===== config.mk =====
export PLATFORM = asap7
export DESIGN_NAME = adder_tree_acc
export DESIGN_NICKNAME = d
export VERILOG_FILES = /design/src/rtl/adder_tree_acc_pkg.sv /design/src/rtl/adder_tree_acc_sat_add.sv /design/src/rtl/adder_tree_acc.sv
export SDC_FILE = /design/constraint.sdc
export NUM_CORES = 1
export LEC_CHECK = 0
export BUFFER_PORTS_ARGS = -buffer_cell BUFx2_ASAP7_75t_R
export CORE_ASPECT_RATIO = 0.8
export CORE_MARGIN = 1
export CORE_UTILIZATION = 64
export CORNER = WC
export DETAILED_ROUTE_END_ITERATION = 12
export GPL_TIMING_DRIVEN = 0
export HOLD_SLACK_MARGIN = 2.0
export PLACE_DENSITY_LB_ADDON = 0.1
export SLEW_MARGIN = 20
export SYNTH_ARGS = -nofsm -noshare
export SYNTH_HDL_FRONTEND = slang
export SYNTH_SLANG_ARGS = --single-unit

===== constraint.sdc =====
# times in ps, capacitances in fF
create_clock -name CLK -period 980 [get_ports CLK]
set_clock_uncertainty 20 [all_clocks]
set_input_delay 0 -clock CLK [delete_from_list [all_inputs] [get_ports CLK]]
set_output_delay 0 -clock CLK [all_outputs]
set_load 1 [all_outputs]

===== src/rtl/adder_tree_acc_pkg.sv =====
// Shared constants and FSM encoding for the adder-tree accumulation stage.
// Optional saturation is selected with the ADDER_ACC_SATURATE_EN macro.
package adder_tree_acc_pkg;

    localparam int NRESULT   = 15;
    localparam int ACC_GUARD = 8;
    localparam int NPASS_W   = 8;

    typedef enum logic [1:0] {
        ST_IDLE = 2'd0,
        ST_ACC  = 2'd1,
        ST_HOLD = 2'd2
    } acc_state_e;

endpackage


===== src/rtl/adder_tree_acc_sat_add.sv =====
// Combinational AW-bit signed adder with overflow flag; clamps to the signed
// range when ADDER_ACC_SATURATE_EN is defined, otherwise wraps modulo 2^AW.
module acc_sat_add #(
    parameter int AW = 24
) (
    input  logic signed [AW-1:0] a,
    input  logic signed [AW-1:0] b,
    output logic signed [AW-1:0] sum,
    output logic                 ovf
);

    logic [AW:0] wide;

    // One extra bit exposes signed overflow as a mismatch of the two top bits.
    always_comb begin
        wide = {a[AW-1], a} + {b[AW-1], b};
        ovf  = wide[AW] ^ wide[AW-1];
        sum  = wide[AW-1:0];
`ifdef ADDER_ACC_SATURATE_EN
        if (ovf) begin
            sum = wide[AW] ? {1'b1, {(AW-1){1'b0}}} : {1'b0, {(AW-1){1'b1}}};
        end
`endif
    end

endmodule


===== src/rtl/adder_tree_acc.sv =====
// Sums npass consecutive signed adder-tree results and presents the total on a
// valid/ready handshake. Define ADDER_ACC_SATURATE_EN for clamping and o_sat.
module adder_tree_acc
    import adder_tree_acc_pkg::*;
#(
    parameter int RW = NRESULT + 1,
    parameter int AW = RW + ACC_GUARD,
    parameter int NW = NPASS_W
) (
    input  logic                 CLK,
    input  logic                 RST,
    input  logic [NW-1:0]        i_npass,
    input  logic                 i_valid,
    input  logic signed [RW-1:0] i_r,
    output logic                 o_ready,
    output logic                 o_valid,
    input  logic                 i_ready,
    output logic signed [AW-1:0] o_acc,
    output logic                 o_sat
);

    acc_state_e           state;
    logic signed [AW-1:0] acc;
    logic [NW-1:0]        cnt;
    logic [NW-1:0]        npass_q;
    logic [NW-1:0]        npass_eff;
    logic [NW-1:0]        cnt_next;
    logic signed [AW-1:0] ext;
    logic                 ext_ovf;
    logic signed [AW-1:0] add_sum;
    logic                 add_ovf;
    logic                 beat;

    assign o_ready   = RST ? 1'b0 : ((state == ST_HOLD) ? i_ready : 1'b1);
    assign beat      = i_valid && o_ready;
    assign o_valid   = (state == ST_HOLD);
    assign o_acc     = acc;
    assign npass_eff = (i_npass == '0) ? NW'(1) : i_npass;
    assign cnt_next  = cnt + NW'(1);

    // A narrower accumulator than the input needs a range check on the first beat.
    generate
        if (AW >= RW) begin : g_ext_wide
            assign ext     = AW'(i_r);
            assign ext_ovf = 1'b0;
        end else begin : g_ext_narrow
            logic [RW-AW:0] hi;
            assign hi      = i_r[RW-1:AW-1];
            assign ext_ovf = !((&hi) || (~|hi));
`ifdef ADDER_ACC_SATURATE_EN
            assign ext = !ext_ovf ? i_r[AW-1:0]
                       : (i_r[RW-1] ? {1'b1, {(AW-1){1'b0}}} : {1'b0, {(AW-1){1'b1}}});
`else
            assign ext = i_r[AW-1:0];
`endif
        end
    endgenerate

    acc_sat_add #(.AW(AW)) u_add (
        .a   (acc),
        .b   (ext),
        .sum (add_sum),
        .ovf (add_ovf)
    );

    always_ff @(posedge CLK) begin
        if (RST) begin
            state   <= ST_IDLE;
            acc     <= '0;
            cnt     <= '0;
            npass_q <= NW'(1);
        end else begin
            case (state)
                ST_IDLE, ST_HOLD: begin
                    // In HOLD a beat implies i_ready, so the result is consumed in the same cycle.
                    if (beat) begin
                        acc     <= ext;
                        cnt     <= NW'(1);
                        npass_q <= npass_eff;
                        state   <= (npass_eff == NW'(1)) ? ST_HOLD : ST_ACC;
                    end else if (state == ST_HOLD && i_ready) begin
                        state <= ST_IDLE;
                    end
                end
                ST_ACC: begin
                    if (beat) begin
                        acc <= add_sum;
                        cnt <= cnt_next;
                        if (cnt_next == npass_q) begin
                            state <= ST_HOLD;
                        end
                    end
                end
                default: state <= ST_IDLE;
            endcase
        end
    end

`ifdef ADDER_ACC_SATURATE_EN
    logic sat_q;

    always_ff @(posedge CLK) begin
        if (RST) begin
            sat_q <= 1'b0;
        end else if (beat) begin
            sat_q <= (state == ST_ACC) ? (sat_q | add_ovf) : ext_ovf;
        end
    end

    assign o_sat = sat_q;
`else
    logic unused_ovf;
    assign unused_ovf = add_ovf ^ ext_ovf;
    assign o_sat      = 1'b0;
`endif

endmodule


==> results.tsv, run 1 <==
stage	metric	value	unit
outcome	status	completed	
layout	nets@finish	636	
drt	Initial DRT Pass Iterations	4	
drt	DR vias/cell	7.59	
placement	DP Worst Slack	344	ps
die	Die Footprint	131	um^2
layout	fin cells	668	
layout	sequential cell area	12.2	um^2
clocking	CTS tree	built	
drt	via count	5067	
synth	main combinational cell family by area after synthesis	compound AO/OA/AOI/OAI gates	
clocking	H-tree Lvls	2	
hold_path	Worst Hold Depth	6	
synth	post-synthesis cell type count	45	
synth	largest cells by area after synthesis	DFFHQNx1, XNOR2x2, AND2x2	
synth	Compound-Gate Fraction of Synth Area	29.3	%
drt	uppermost layer routed	M5	
clocking	CTS root buf	BUFx2	
global_route	gr ovfl total	0	
placement	post-DP HPWL	943	um
sta	# setup viols final	0	
sta	minimum clock period	662	ps
synth	YS warnings	1	
global_route	vias in the first global route	4595	
pwr	Power Density	2120	nW/um^2
setup_path	worst-path fanout max	4	
synth	Cells after Synth	488	
synth	ys flop type	DFFHQNx1	
pwr	Int Pwr	0.0953	mW
sta	final setup margin	318	ps
global_route	first-pass GRT wire length	2110	um
setup_path	critical path required time	1027	ps
setup_path	Worst path max stage delay	94	ps
setup_path	crit path launch type	flop	
synth	Cell Area, Synth	56.9	um^2
pwr	Switching Share	33.2	%
setup_path	Setup CP Type	reg2reg	
synth	xor and xnor fraction of the mapped netlist area	12.2	%
setup_path	CP arrival	709	ps
clocking	worst skew pair latency	87	ps
placement	placed insts	600	
sta	Slew HR	54.5	%
synth	Simple-Gate Fraction of Synth Area	25.2	%
pwr	Overall Power	0.144	mW
sta	Worst Tran Pin Value	146	ps
global_route	largest net degree at the start of global routing	15	
drt	WL/cell	1.96	um
clocking	post-CTS repair timing setup buffer count	0	
drt	WL M4	153	um
sta	final setup TNS	0	ps
global_route	Overall Global Routing Usage	12.1	%
die	Starting Density	67.1	%
synth	ys async rst share	0	%
sta	unrepaired setup endpoints after global routing	false	
drt	WL M2	479	um
pwr	Seq pwr share	33.0	%
pwr	sw power	0.0479	mW
pwr	Clock Power Share	21.5	%
sta	Slew Limit Fails	0	
synth	adder-cell share of the synthesized area	1.28	%
layout	FILL cells	437	
drt	drt total wl	1310	um
setup_path	crit end category	flop	
setup_path	flop2flop setup slack	318	ps
layout	# diodes	0	
pwr	Lkg Pwr	869	nW
synth	Net Count, Synth	517	
layout	area of the multi-input gates	38.7	um^2
clocking	# hold bufs at CTS	60	
setup_path	Slowest cell on crit path	DFFHQNx1	
setup_path	R2R cell count	12	
placement	PortBufs	52	
die	Vert. Die Dim	10.4	um
clocking	number of clock sinks	42	
die	Core Area	84.9	um^2
hold_path	Hold Path End	o_acc[7]	
synth	Yosys top cell area share	21.5	%
pwr	maximum VDD drop	1330	uV
synth	part of the Yosys area used for sequential elements	21.5	%
sta	Final Hold Fails	0	
clocking	post-cts sizing count	0	
setup_path	r2r endpoint	o_acc[16]	
placement	DP Area	62.5	um^2
layout	Layout area overhead	19.4	%
synth	Yosys reg bits	42	
clocking	Longest Clk Path Bufs	2	
drt	initial DRC count	172	
hold_path	hold_sp	i_r[7]	
drt	Remaining DRCs	0	
die	row count	30	
setup_path	Worst R2R Start	o_acc[0]	
die	I/O pin count	55	
die	Die W	12.5	um
sta	final period utilization	67.6	%
hold_path	worst hold path type	in2reg	
clocking	Clock Pin Slew Worst Setup and Hold Paths	71	ps
pwr	logic gate share of total power	45.5	%
placement	gpl congestion	0.573	
layout	Finished Cell Area	67.9	um^2
synth	cell taking the most area after synthesis	DFFHQNx1	
drt	M3 WL post-DR	653	um
setup_path	worst-path cell chain	INVx1 > AND2x2 > FAx1 > INVx1 > MAJx2 > MAJx2 > AO21x1 > AO21x1 > AO32x1 > XOR2x2 > AO32x1 > BUFx2	
synth	Syn Area/Cell	0.117	um^2
layout	share of layout cells above drive strength 1	50.3	%
drt	antenna-violating nets left	0	
sta	Fmax	1.51	GHz
job	max_cap viols	0	
clocking	clock buffer count from CTS	5	
[stage by stage]
step | util [%] | hold WS, ps
3_5_place_dp | 73.6 | 28.9
3_3_place_gp | 73.6 | 27.3
6_report | 80.1 | 5.36
2_1_floorplan | - | -11.5
5_1_grt | 80.1 | 3.26
4_1_cts | 80.1 | 3.20
[worst max path at each step]
stage                  start  slack [ps]   endpoint  depth (start not counted)
CTS                 o_acc[0]         330  o_acc[16]                         12
detailed placement  o_acc[0]         344  o_acc[16]                         12
global route        o_acc[0]         305  o_acc[16]                         12
floorplan           o_acc[0]         377  o_acc[16]                         12
finish              o_acc[0]         318  o_acc[16]                         12
global placement    o_acc[0]         351  o_acc[16]                         12
[cells in the final DEF, fill, tap and decap left out, types with 4 or more instances in the layout]
cell type	n
INVx1	54
DFFHQNx1	42
MAJx2	4
AO32x1	12
OR3x1	19
OA211x2	18
NAND2x1	33
AND4x1	6
AO22x1	7
XOR2x2	9
OAI21x1	14
OR5x1	4
AOI21x1	7
AO21x1	35
NOR2x1	23
AND2x2	36
OA21x2	18
OA222x2	8
XNOR2x2	32
AO221x1	4
OR2x2	6
BUFx2	156
AND3x1	19
OAI22x1	4
[power by group through the flow]
stage                     Clock, mW  Sequential (mW)  Combinational (mW)
after floorplan                   0           0.0488              0.0510
after global placement            0           0.0491              0.0602
after detailed placement          0           0.0492              0.0609
after CTS                    0.0310           0.0475              0.0647
after global routing         0.0320           0.0478              0.0681
final                        0.0310           0.0476              0.0656
[metal layers]
metal  vias to the layer above  global-route usage [%]
M1                        1926                       -
M2                        2693                    27.9
M3                         410                    25.3
M4                          38                    3.10
M5                           0                    2.06
M6                           0                       0
M7                           -                       0
[Yosys cell counts (6+ instances only)]
cell	count
INVx1	54
DFFHQNx1	42
BUFx2	39
AND2x2	36
AO21x1	35
NAND2x1	33
XNOR2x2	32
NOR2x1	23
AND3x1	19
OR3x1	19
OA211x2	18
OA21x2	18
OAI21x1	14
AO32x1	12
XOR2x2	9
OA222x2	8
AO22x1	7
AOI21x1	7
AND4x1	6
OR2x2	6
[area by class of cell]
class	instances	share of cell area (%)
plain buffers	44	5.13
clock inverters	1	0.150
tie cells	1	0.0644
inverters	56	3.65
flip-flops and latches	42	18.0
repair buffers	112	12.0
clock buffers	7	1.48
multi-input cells	345	56.9
well taps	60	2.58
[worst max-delay path: cells and delay by family, from the launching register on]
| family | cells | cell delay, ps |
|---|---|---|
| AOI/OAI and AO/OA | 4 | 187 |
| xor gates and xnor gates | 1 | 51 |
| adders and majority gates | 3 | 151 |
| buffers and inverters | 3 | 98 |
| DFF | 1 | 94 |
| and+or+nand+nor | 1 | 39 |
[cells by family after synthesis]
| group | Yosys count |
|---|---|
| flops | 42 |
| simple gates | 157 |
| xor+xnor | 43 |
| fa+ha+maj | 5 |
| other cells | 1 |
| buf+inv | 100 |
| compound gates | 140 |
[registers in the layout, summed over array words and instances (netlist names)]
signal / cells
npass_q: 8
cnt: 8
state: 2
o_acc: 24
Note: power is estimated with default switching activity, not from simulation.
==> run 2, diff against run 1 <==
- CORE_UTILIZATION: 64 -> 60
- clock period: 980 -> 680 ps (I/O delays scaled with it)
==> run 2 against run 1 <==
Against the previous run:
- cell area down 0.54%
- non-clock buffer count down 8
- wire length down 3.4%
- worst hold slack worse by 1.6 ps
- combinational power up 42%
- sequential cell count unchanged
==> results.tsv, run 2 (synthesized netlist as in run 1, its figures left out) <==
stage	metric	value	unit	change
outcome	status	completed		unchanged
layout	# diodes	0		unchanged
clocking	CTS tree	built		unchanged
hold_path	worst hold path type	in2reg		unchanged
drt	Remaining DRCs	0		unchanged
die	I/O pin count	55		unchanged
layout	FILL cells	480		was 437
sta	# setup viols final	0		unchanged
die	Die W	12.9	um	was 12.5 um
clocking	worst skew pair latency	84	ps	was 87 ps
hold_path	Worst Hold Depth	4		was 6
pwr	Lkg Pwr	863	nW	was 869 nW
layout	commonest non-fill, non-tap cell in the layout	BUFx2		unchanged
placement	DP Area	62.5	um^2	about the same
drt	WL M2	485	um	was 479 um
drt	initial DRC count	112		was 172
setup_path	flop2flop setup slack	34	ps	was 318 ps
sta	Fmax	1.55	GHz	was 1.51 GHz
pwr	Overall Power	0.210	mW	was 0.144 mW
layout	nets@finish	628		was 636
setup_path	critical path required time	725	ps	was 1027 ps
setup_path	Setup CP Type	reg2reg		unchanged
pwr	Seq pwr share	32.6	%	was 33.0%
layout	Layout area overhead	18.7	%	was 19.4%
pwr	Clock Power Share	23.3	%	was 21.5%
pwr	Int Pwr	0.143	mW	was 0.0953 mW
clocking	Clock Pin Slew Worst Setup and Hold Paths	39	ps	was 71 ps
sta	Slew Limit Fails	0		unchanged
pwr	Switching Share	31.8	%	was 33.2%
setup_path	worst-path fanout max	4		unchanged
drt	uppermost layer routed	M5		unchanged
drt	DR vias/cell	7.31		was 7.59
drt	antenna-violating nets left	0		unchanged
layout	share of layout cells above drive strength 1	49.7	%	was 50.3%
clocking	Longest Clk Path Bufs	2		unchanged
global_route	largest net degree at the start of global routing	14		was 15
die	row count	31		was 30
global_route	Overall Global Routing Usage	11.3	%	was 12.1%
job	max_cap viols	0		unchanged
clocking	CTS root buf	BUFx4		was BUFx2
setup_path	R2R cell count	12		unchanged
global_route	first-pass GRT wire length	2030	um	was 2110 um
sta	Worst Tran Pin Value	153	ps	was 146 ps
layout	Finished Cell Area	67.6	um^2	was 67.9 um^2
drt	WL M4	164	um	was 153 um
pwr	sw power	0.0669	mW	was 0.0479 mW
clocking	H-tree Lvls	2		unchanged
placement	PortBufs	52		unchanged
global_route	gr ovfl total	0		unchanged
setup_path	CP arrival	691	ps	was 709 ps
clocking	clock buffer count from CTS	5		unchanged
die	Die Footprint	138	um^2	was 131 um^2
pwr	maximum VDD drop	2420	uV	was 1330 uV
placement	post-DP HPWL	935	um	was 943 um
layout	max reg flops	24		unchanged
sta	Final Hold Fails	0		unchanged
die	Vert. Die Dim	10.7	um	was 10.4 um
die	Core Area	90.8	um^2	was 84.9 um^2
sta	unrepaired setup endpoints after global routing	false		unchanged
pwr	Power Density	3110	nW/um^2	was 2120 nW/um^2
die	Starting Density	62.7	%	was 67.1%
placement	gpl congestion	0.569		was 0.573
global_route	vias in the first global route	4478		was 4595
layout	sequential cell area	12.2	um^2	unchanged
drt	Initial DRT Pass Iterations	4		unchanged
layout	most frequent cells in the layout	BUFx2, INVx1, DFFHQNx1, AND2x2, AO21x1		unchanged
sta	Slew HR	52.2	%	was 54.5%
drt	M3 WL post-DR	591	um	was 653 um
sta	final setup TNS	0	ps	unchanged
setup_path	crit end category	flop		unchanged
clocking	post-CTS repair timing setup buffer count	0		unchanged
layout	area of the multi-input gates	38.7	um^2	unchanged
pwr	logic gate share of total power	44.2	%	was 45.5%
clocking	number of clock sinks	42		unchanged
drt	drt total wl	1270	um	was 1310 um
setup_path	crit path launch type	flop		unchanged
sta	final period utilization	95.0	%	was 67.6%
drt	via count	4836		was 5067
drt	WL/cell	1.91	um	was 1.96 um
sta	minimum clock period	646	ps	was 662 ps
[run 2: cell count changes in the layout (fill, tap and decap cells not counted)]
cell    delta
INVx5      -1
BUFx4      +5
BUFx4f     +1
BUFx2     -13
[run 2: area by class of cell]
cell class	count	area share, %
plain buffers	44	5.16
clock buffers	8	1.88
inverters	56	3.67
multi-input cells	345	57.2
flip-flops and latches	42	18.1
well taps	62	2.68
tie cells	1	0.0647
repair buffers	104	11.2
[run 2: critical path, stage by stage, from the launching register on]
cell      delay (ps)
DFFHQNx1          86
INVx1             27
AND2x2            39
FAx1              45
INVx1             42
MAJx2             54
MAJx2             48
AO21x1            45
AO21x1            52
AO32x1            55
XOR2x2            51
AO32x1            34
BUFx2             27
[run 2: final timing paths]
kind	end	startpoint
worst min register to register	cnt[7]	cnt[7]
worst max register to register	o_acc[16]	o_acc[0]
worst max-delay path	o_acc[16]	o_acc[0]
worst min-delay path	o_acc[16]	i_valid
[run 2: what timing repair did]
item | in CTS | in global routing
hold buffers | 50 | 2
endpoints found under the hold margin | 26 | 2
gates resized for setup | 0 | 0
[run 2: power groups by stage]
| stage | clock (mW) | combinational, mW | sequential (mW) |
|---|---|---|---|
| final | 0.0489 | 0.0929 | 0.0685 |
| after global routing | 0.0511 | 0.0968 | 0.0688 |
| after CTS | 0.0491 | 0.0921 | 0.0685 |
| after detailed placement | 0 | 0.0875 | 0.0709 |
| after global placement | 0 | 0.0867 | 0.0708 |
| after floorplan | 0 | 0.0733 | 0.0703 |
[run 2: through the flow]
| stage | cells | util [%] | hold WS, ps | setup WS (ps) |
|---|---|---|---|---|
| finish | 662 | 74.4 | 3.76 | 34.2 |
| global route | 662 | 74.4 | 3.87 | 18.4 |
| CTS | 660 | 74.2 | 2.73 | 36.0 |
| detailed placement | 602 | 68.8 | 27.7 | 41.2 |
| global placement | 602 | 68.8 | 27.9 | 47.9 |
| floorplan | 488 | - | -11.5 | 76.7 |
[run 2: per-layer routing]
metal,track usage (%),up-vias
M7,0,-
M6,0,0
M5,1.84,0
M4,3.46,30
M3,22.5,345
M2,26.8,2551
M1,-,1910
==> run 3, diff against run 2 <==
- PLACE_DENSITY: not set -> 0.83
- PLACE_DENSITY_LB_ADDON: 0.1 -> not set
==> run 3 against run 2 <==
Against the previous run:
- total power shrank 6.8%
- worst hold slack gained 2.6 ps
- wire length grew 2.4%
- cell count is the same
- largest cell class unchanged
==> results.tsv, run 3 (synthesized netlist as in run 1, its figures left out) <==
stage	metric	value	unit	change
outcome	status	completed		unchanged
drt	WL/cell	1.96	um	was 1.91 um
drt	Remaining DRCs	0		unchanged
pwr	Overall Power	0.196	mW	was 0.210 mW
clocking	Clock Pin Slew Worst Setup and Hold Paths	40	ps	was 39 ps
setup_path	worst-path cell chain	INVx1 > AND2x2 > FAx1 > INVx1 > MAJx2 > MAJx2 > AO21x1 > AO21x1 > AO32x1 > XOR2x2 > AO32x1 > BUFx2		unchanged
sta	Final Hold Fails	0		unchanged
layout	nets@finish	628		unchanged
clocking	H-tree Lvls	2		unchanged
global_route	first-pass GRT wire length	2070	um	was 2030 um
layout	most frequent cells in the layout	BUFx2, INVx1, DFFHQNx1, AND2x2, AO21x1		unchanged
drt	via count	4934		was 4836
setup_path	Slowest cell on crit path	DFFHQNx1		unchanged
clocking	worst skew pair latency	84	ps	about the same
sta	Worst Tran Pin Value	146	ps	was 153 ps
clocking	Longest Clk Path Bufs	2		unchanged
sta	final period utilization	94.1	%	was 95.0%
setup_path	critical path required time	727	ps	was 725 ps
placement	post-DP HPWL	941	um	was 935 um
drt	initial DRC count	78		was 112
clocking	post-CTS repair timing setup buffer count	0		unchanged
die	Vert. Die Dim	10.7	um	unchanged
sta	Slew HR	54.4	%	was 52.2%
setup_path	worst-path fanout max	4		unchanged
setup_path	Worst path max stage delay	85	ps	was 86 ps
die	Core Area	90.8	um^2	unchanged
global_route	largest net degree at the start of global routing	14		unchanged
pwr	Power Density	2920	nW/um^2	was 3110 nW/um^2
layout	# diodes	0		unchanged
setup_path	Setup CP Type	reg2reg		unchanged
setup_path	CP arrival	687	ps	was 691 ps
die	Starting Density	62.7	%	unchanged
layout	share of layout cells above drive strength 1	49.7	%	unchanged
clocking	post-cts sizing count	0		unchanged
clocking	number of clock sinks	42		unchanged
die	I/O pin count	55		unchanged
setup_path	crit end category	flop		unchanged
layout	max reg flops	24		unchanged
hold_path	worst hold path type	in2reg		unchanged
die	Die W	12.9	um	unchanged
clocking	CTS tree	built		unchanged
placement	PortBufs	52		unchanged
die	Die Footprint	138	um^2	unchanged
sta	Fmax	1.56	GHz	was 1.55 GHz
placement	gpl congestion	0.581		was 0.569
drt	antenna-violating nets left	0		unchanged
drt	drt total wl	1300	um	was 1270 um
job	max_cap viols	0		unchanged
global_route	gr ovfl total	0		unchanged
global_route	Overall Global Routing Usage	11.6	%	was 11.3%
clocking	CTS root buf	BUFx4		unchanged
setup_path	crit path launch type	flop		unchanged
sta	unrepaired setup endpoints after global routing	false		unchanged
pwr	maximum VDD drop	1550	uV	was 2420 uV
sta	# setup viols final	0		unchanged
drt	Initial DRT Pass Iterations	4		unchanged
sta	final hold slack	6.33	ps	was 3.76 ps
sta	final setup TNS	0	ps	unchanged
layout	commonest non-fill, non-tap cell in the layout	BUFx2		unchanged
drt	DR vias/cell	7.45		was 7.31
sta	minimum clock period	640	ps	was 646 ps
pwr	Lkg Pwr	850	nW	was 863 nW
sta	Slew Limit Fails	0		unchanged
clocking	clock buffer count from CTS	5		unchanged
global_route	vias in the first global route	4470		was 4478
die	row count	31		unchanged
layout	Layout area overhead	17.9	%	was 18.7%
-- run 3: final timing paths --
| kind | startpoint | end | slack (ps) | depth (start not counted) |
|---|---|---|---|---|
| hold reg to reg | cnt[7] | cnt[7] | 88 | 3 |
| setup reg to reg | o_acc[0] | o_acc[16] | 40 | 12 |
| setup / recovery | o_acc[0] | o_acc[16] | 40 | 12 |
| hold / removal | i_r[13] | o_acc[13] | 6 | 5 |
-- run 3: metal layers --
metal	GRT usage (%)	wire length [um]	vias to the layer above	part of all wire, %
M7	0	0	-	0
M6	0	0	0	0
M5	2.55	32	0	2.5
M4	3.87	160	39	12
M3	22.7	608	339	47
M2	27.0	494	2647	38
M1	-	-	1909	-
-- run 3: worst max-delay path: cells and delay by family, from the launching register on --
family | cells | cell delay [ps]
AOI/OAI and AO/OA | 4 | 183
xor gates and xnor gates | 1 | 51
and+or+nand+nor | 1 | 39
DFF | 1 | 85
adders and majority gates | 3 | 148
buffers and inverters | 3 | 94
-- run 3: per-stage QoR --
stage	area (um^2)	std cells	util (%)	setup slack, ps
floorplan	56.9	488	-	76.7
global route	67.1	662	73.8	22.0
detailed placement	62.5	602	68.8	45.0
finish	67.1	662	73.8	39.8
global placement	62.5	602	68.8	49.4
CTS	67.1	662	73.8	40.2
-- run 3: power breakdown --
part | internal, mW | switching (mW) | total, mW | leakage (nW)
combinational | 0.0494 | 0.0432 | 0.0933 | 725
clock | 0.0135 | 0.0206 | 0.0341 | 12.3
sequential | 0.0644 | 0.00410 | 0.0686 | 113
total | 0.127 | 0.0679 | 0.196 | 850
-- run 3: repair_timing --
action / 4_1_cts / 5_1_grt
hold endpoints to repair: 27 / 0
hold buffers: 52 / 0
setup endpoints to repair: 0 / 0
-- run 3: final cells by class --
class	instances	area (um^2)
flip-flops and latches	42	12.2
inverters	56	2.48
repair buffers	104	7.58
plain buffers	44	3.48
clock buffers	6	0.627
tie cells	1	0.0437
multi-input cells	345	38.7
fillers	483	23.8
clock inverters	2	0.146
well taps	62	1.81
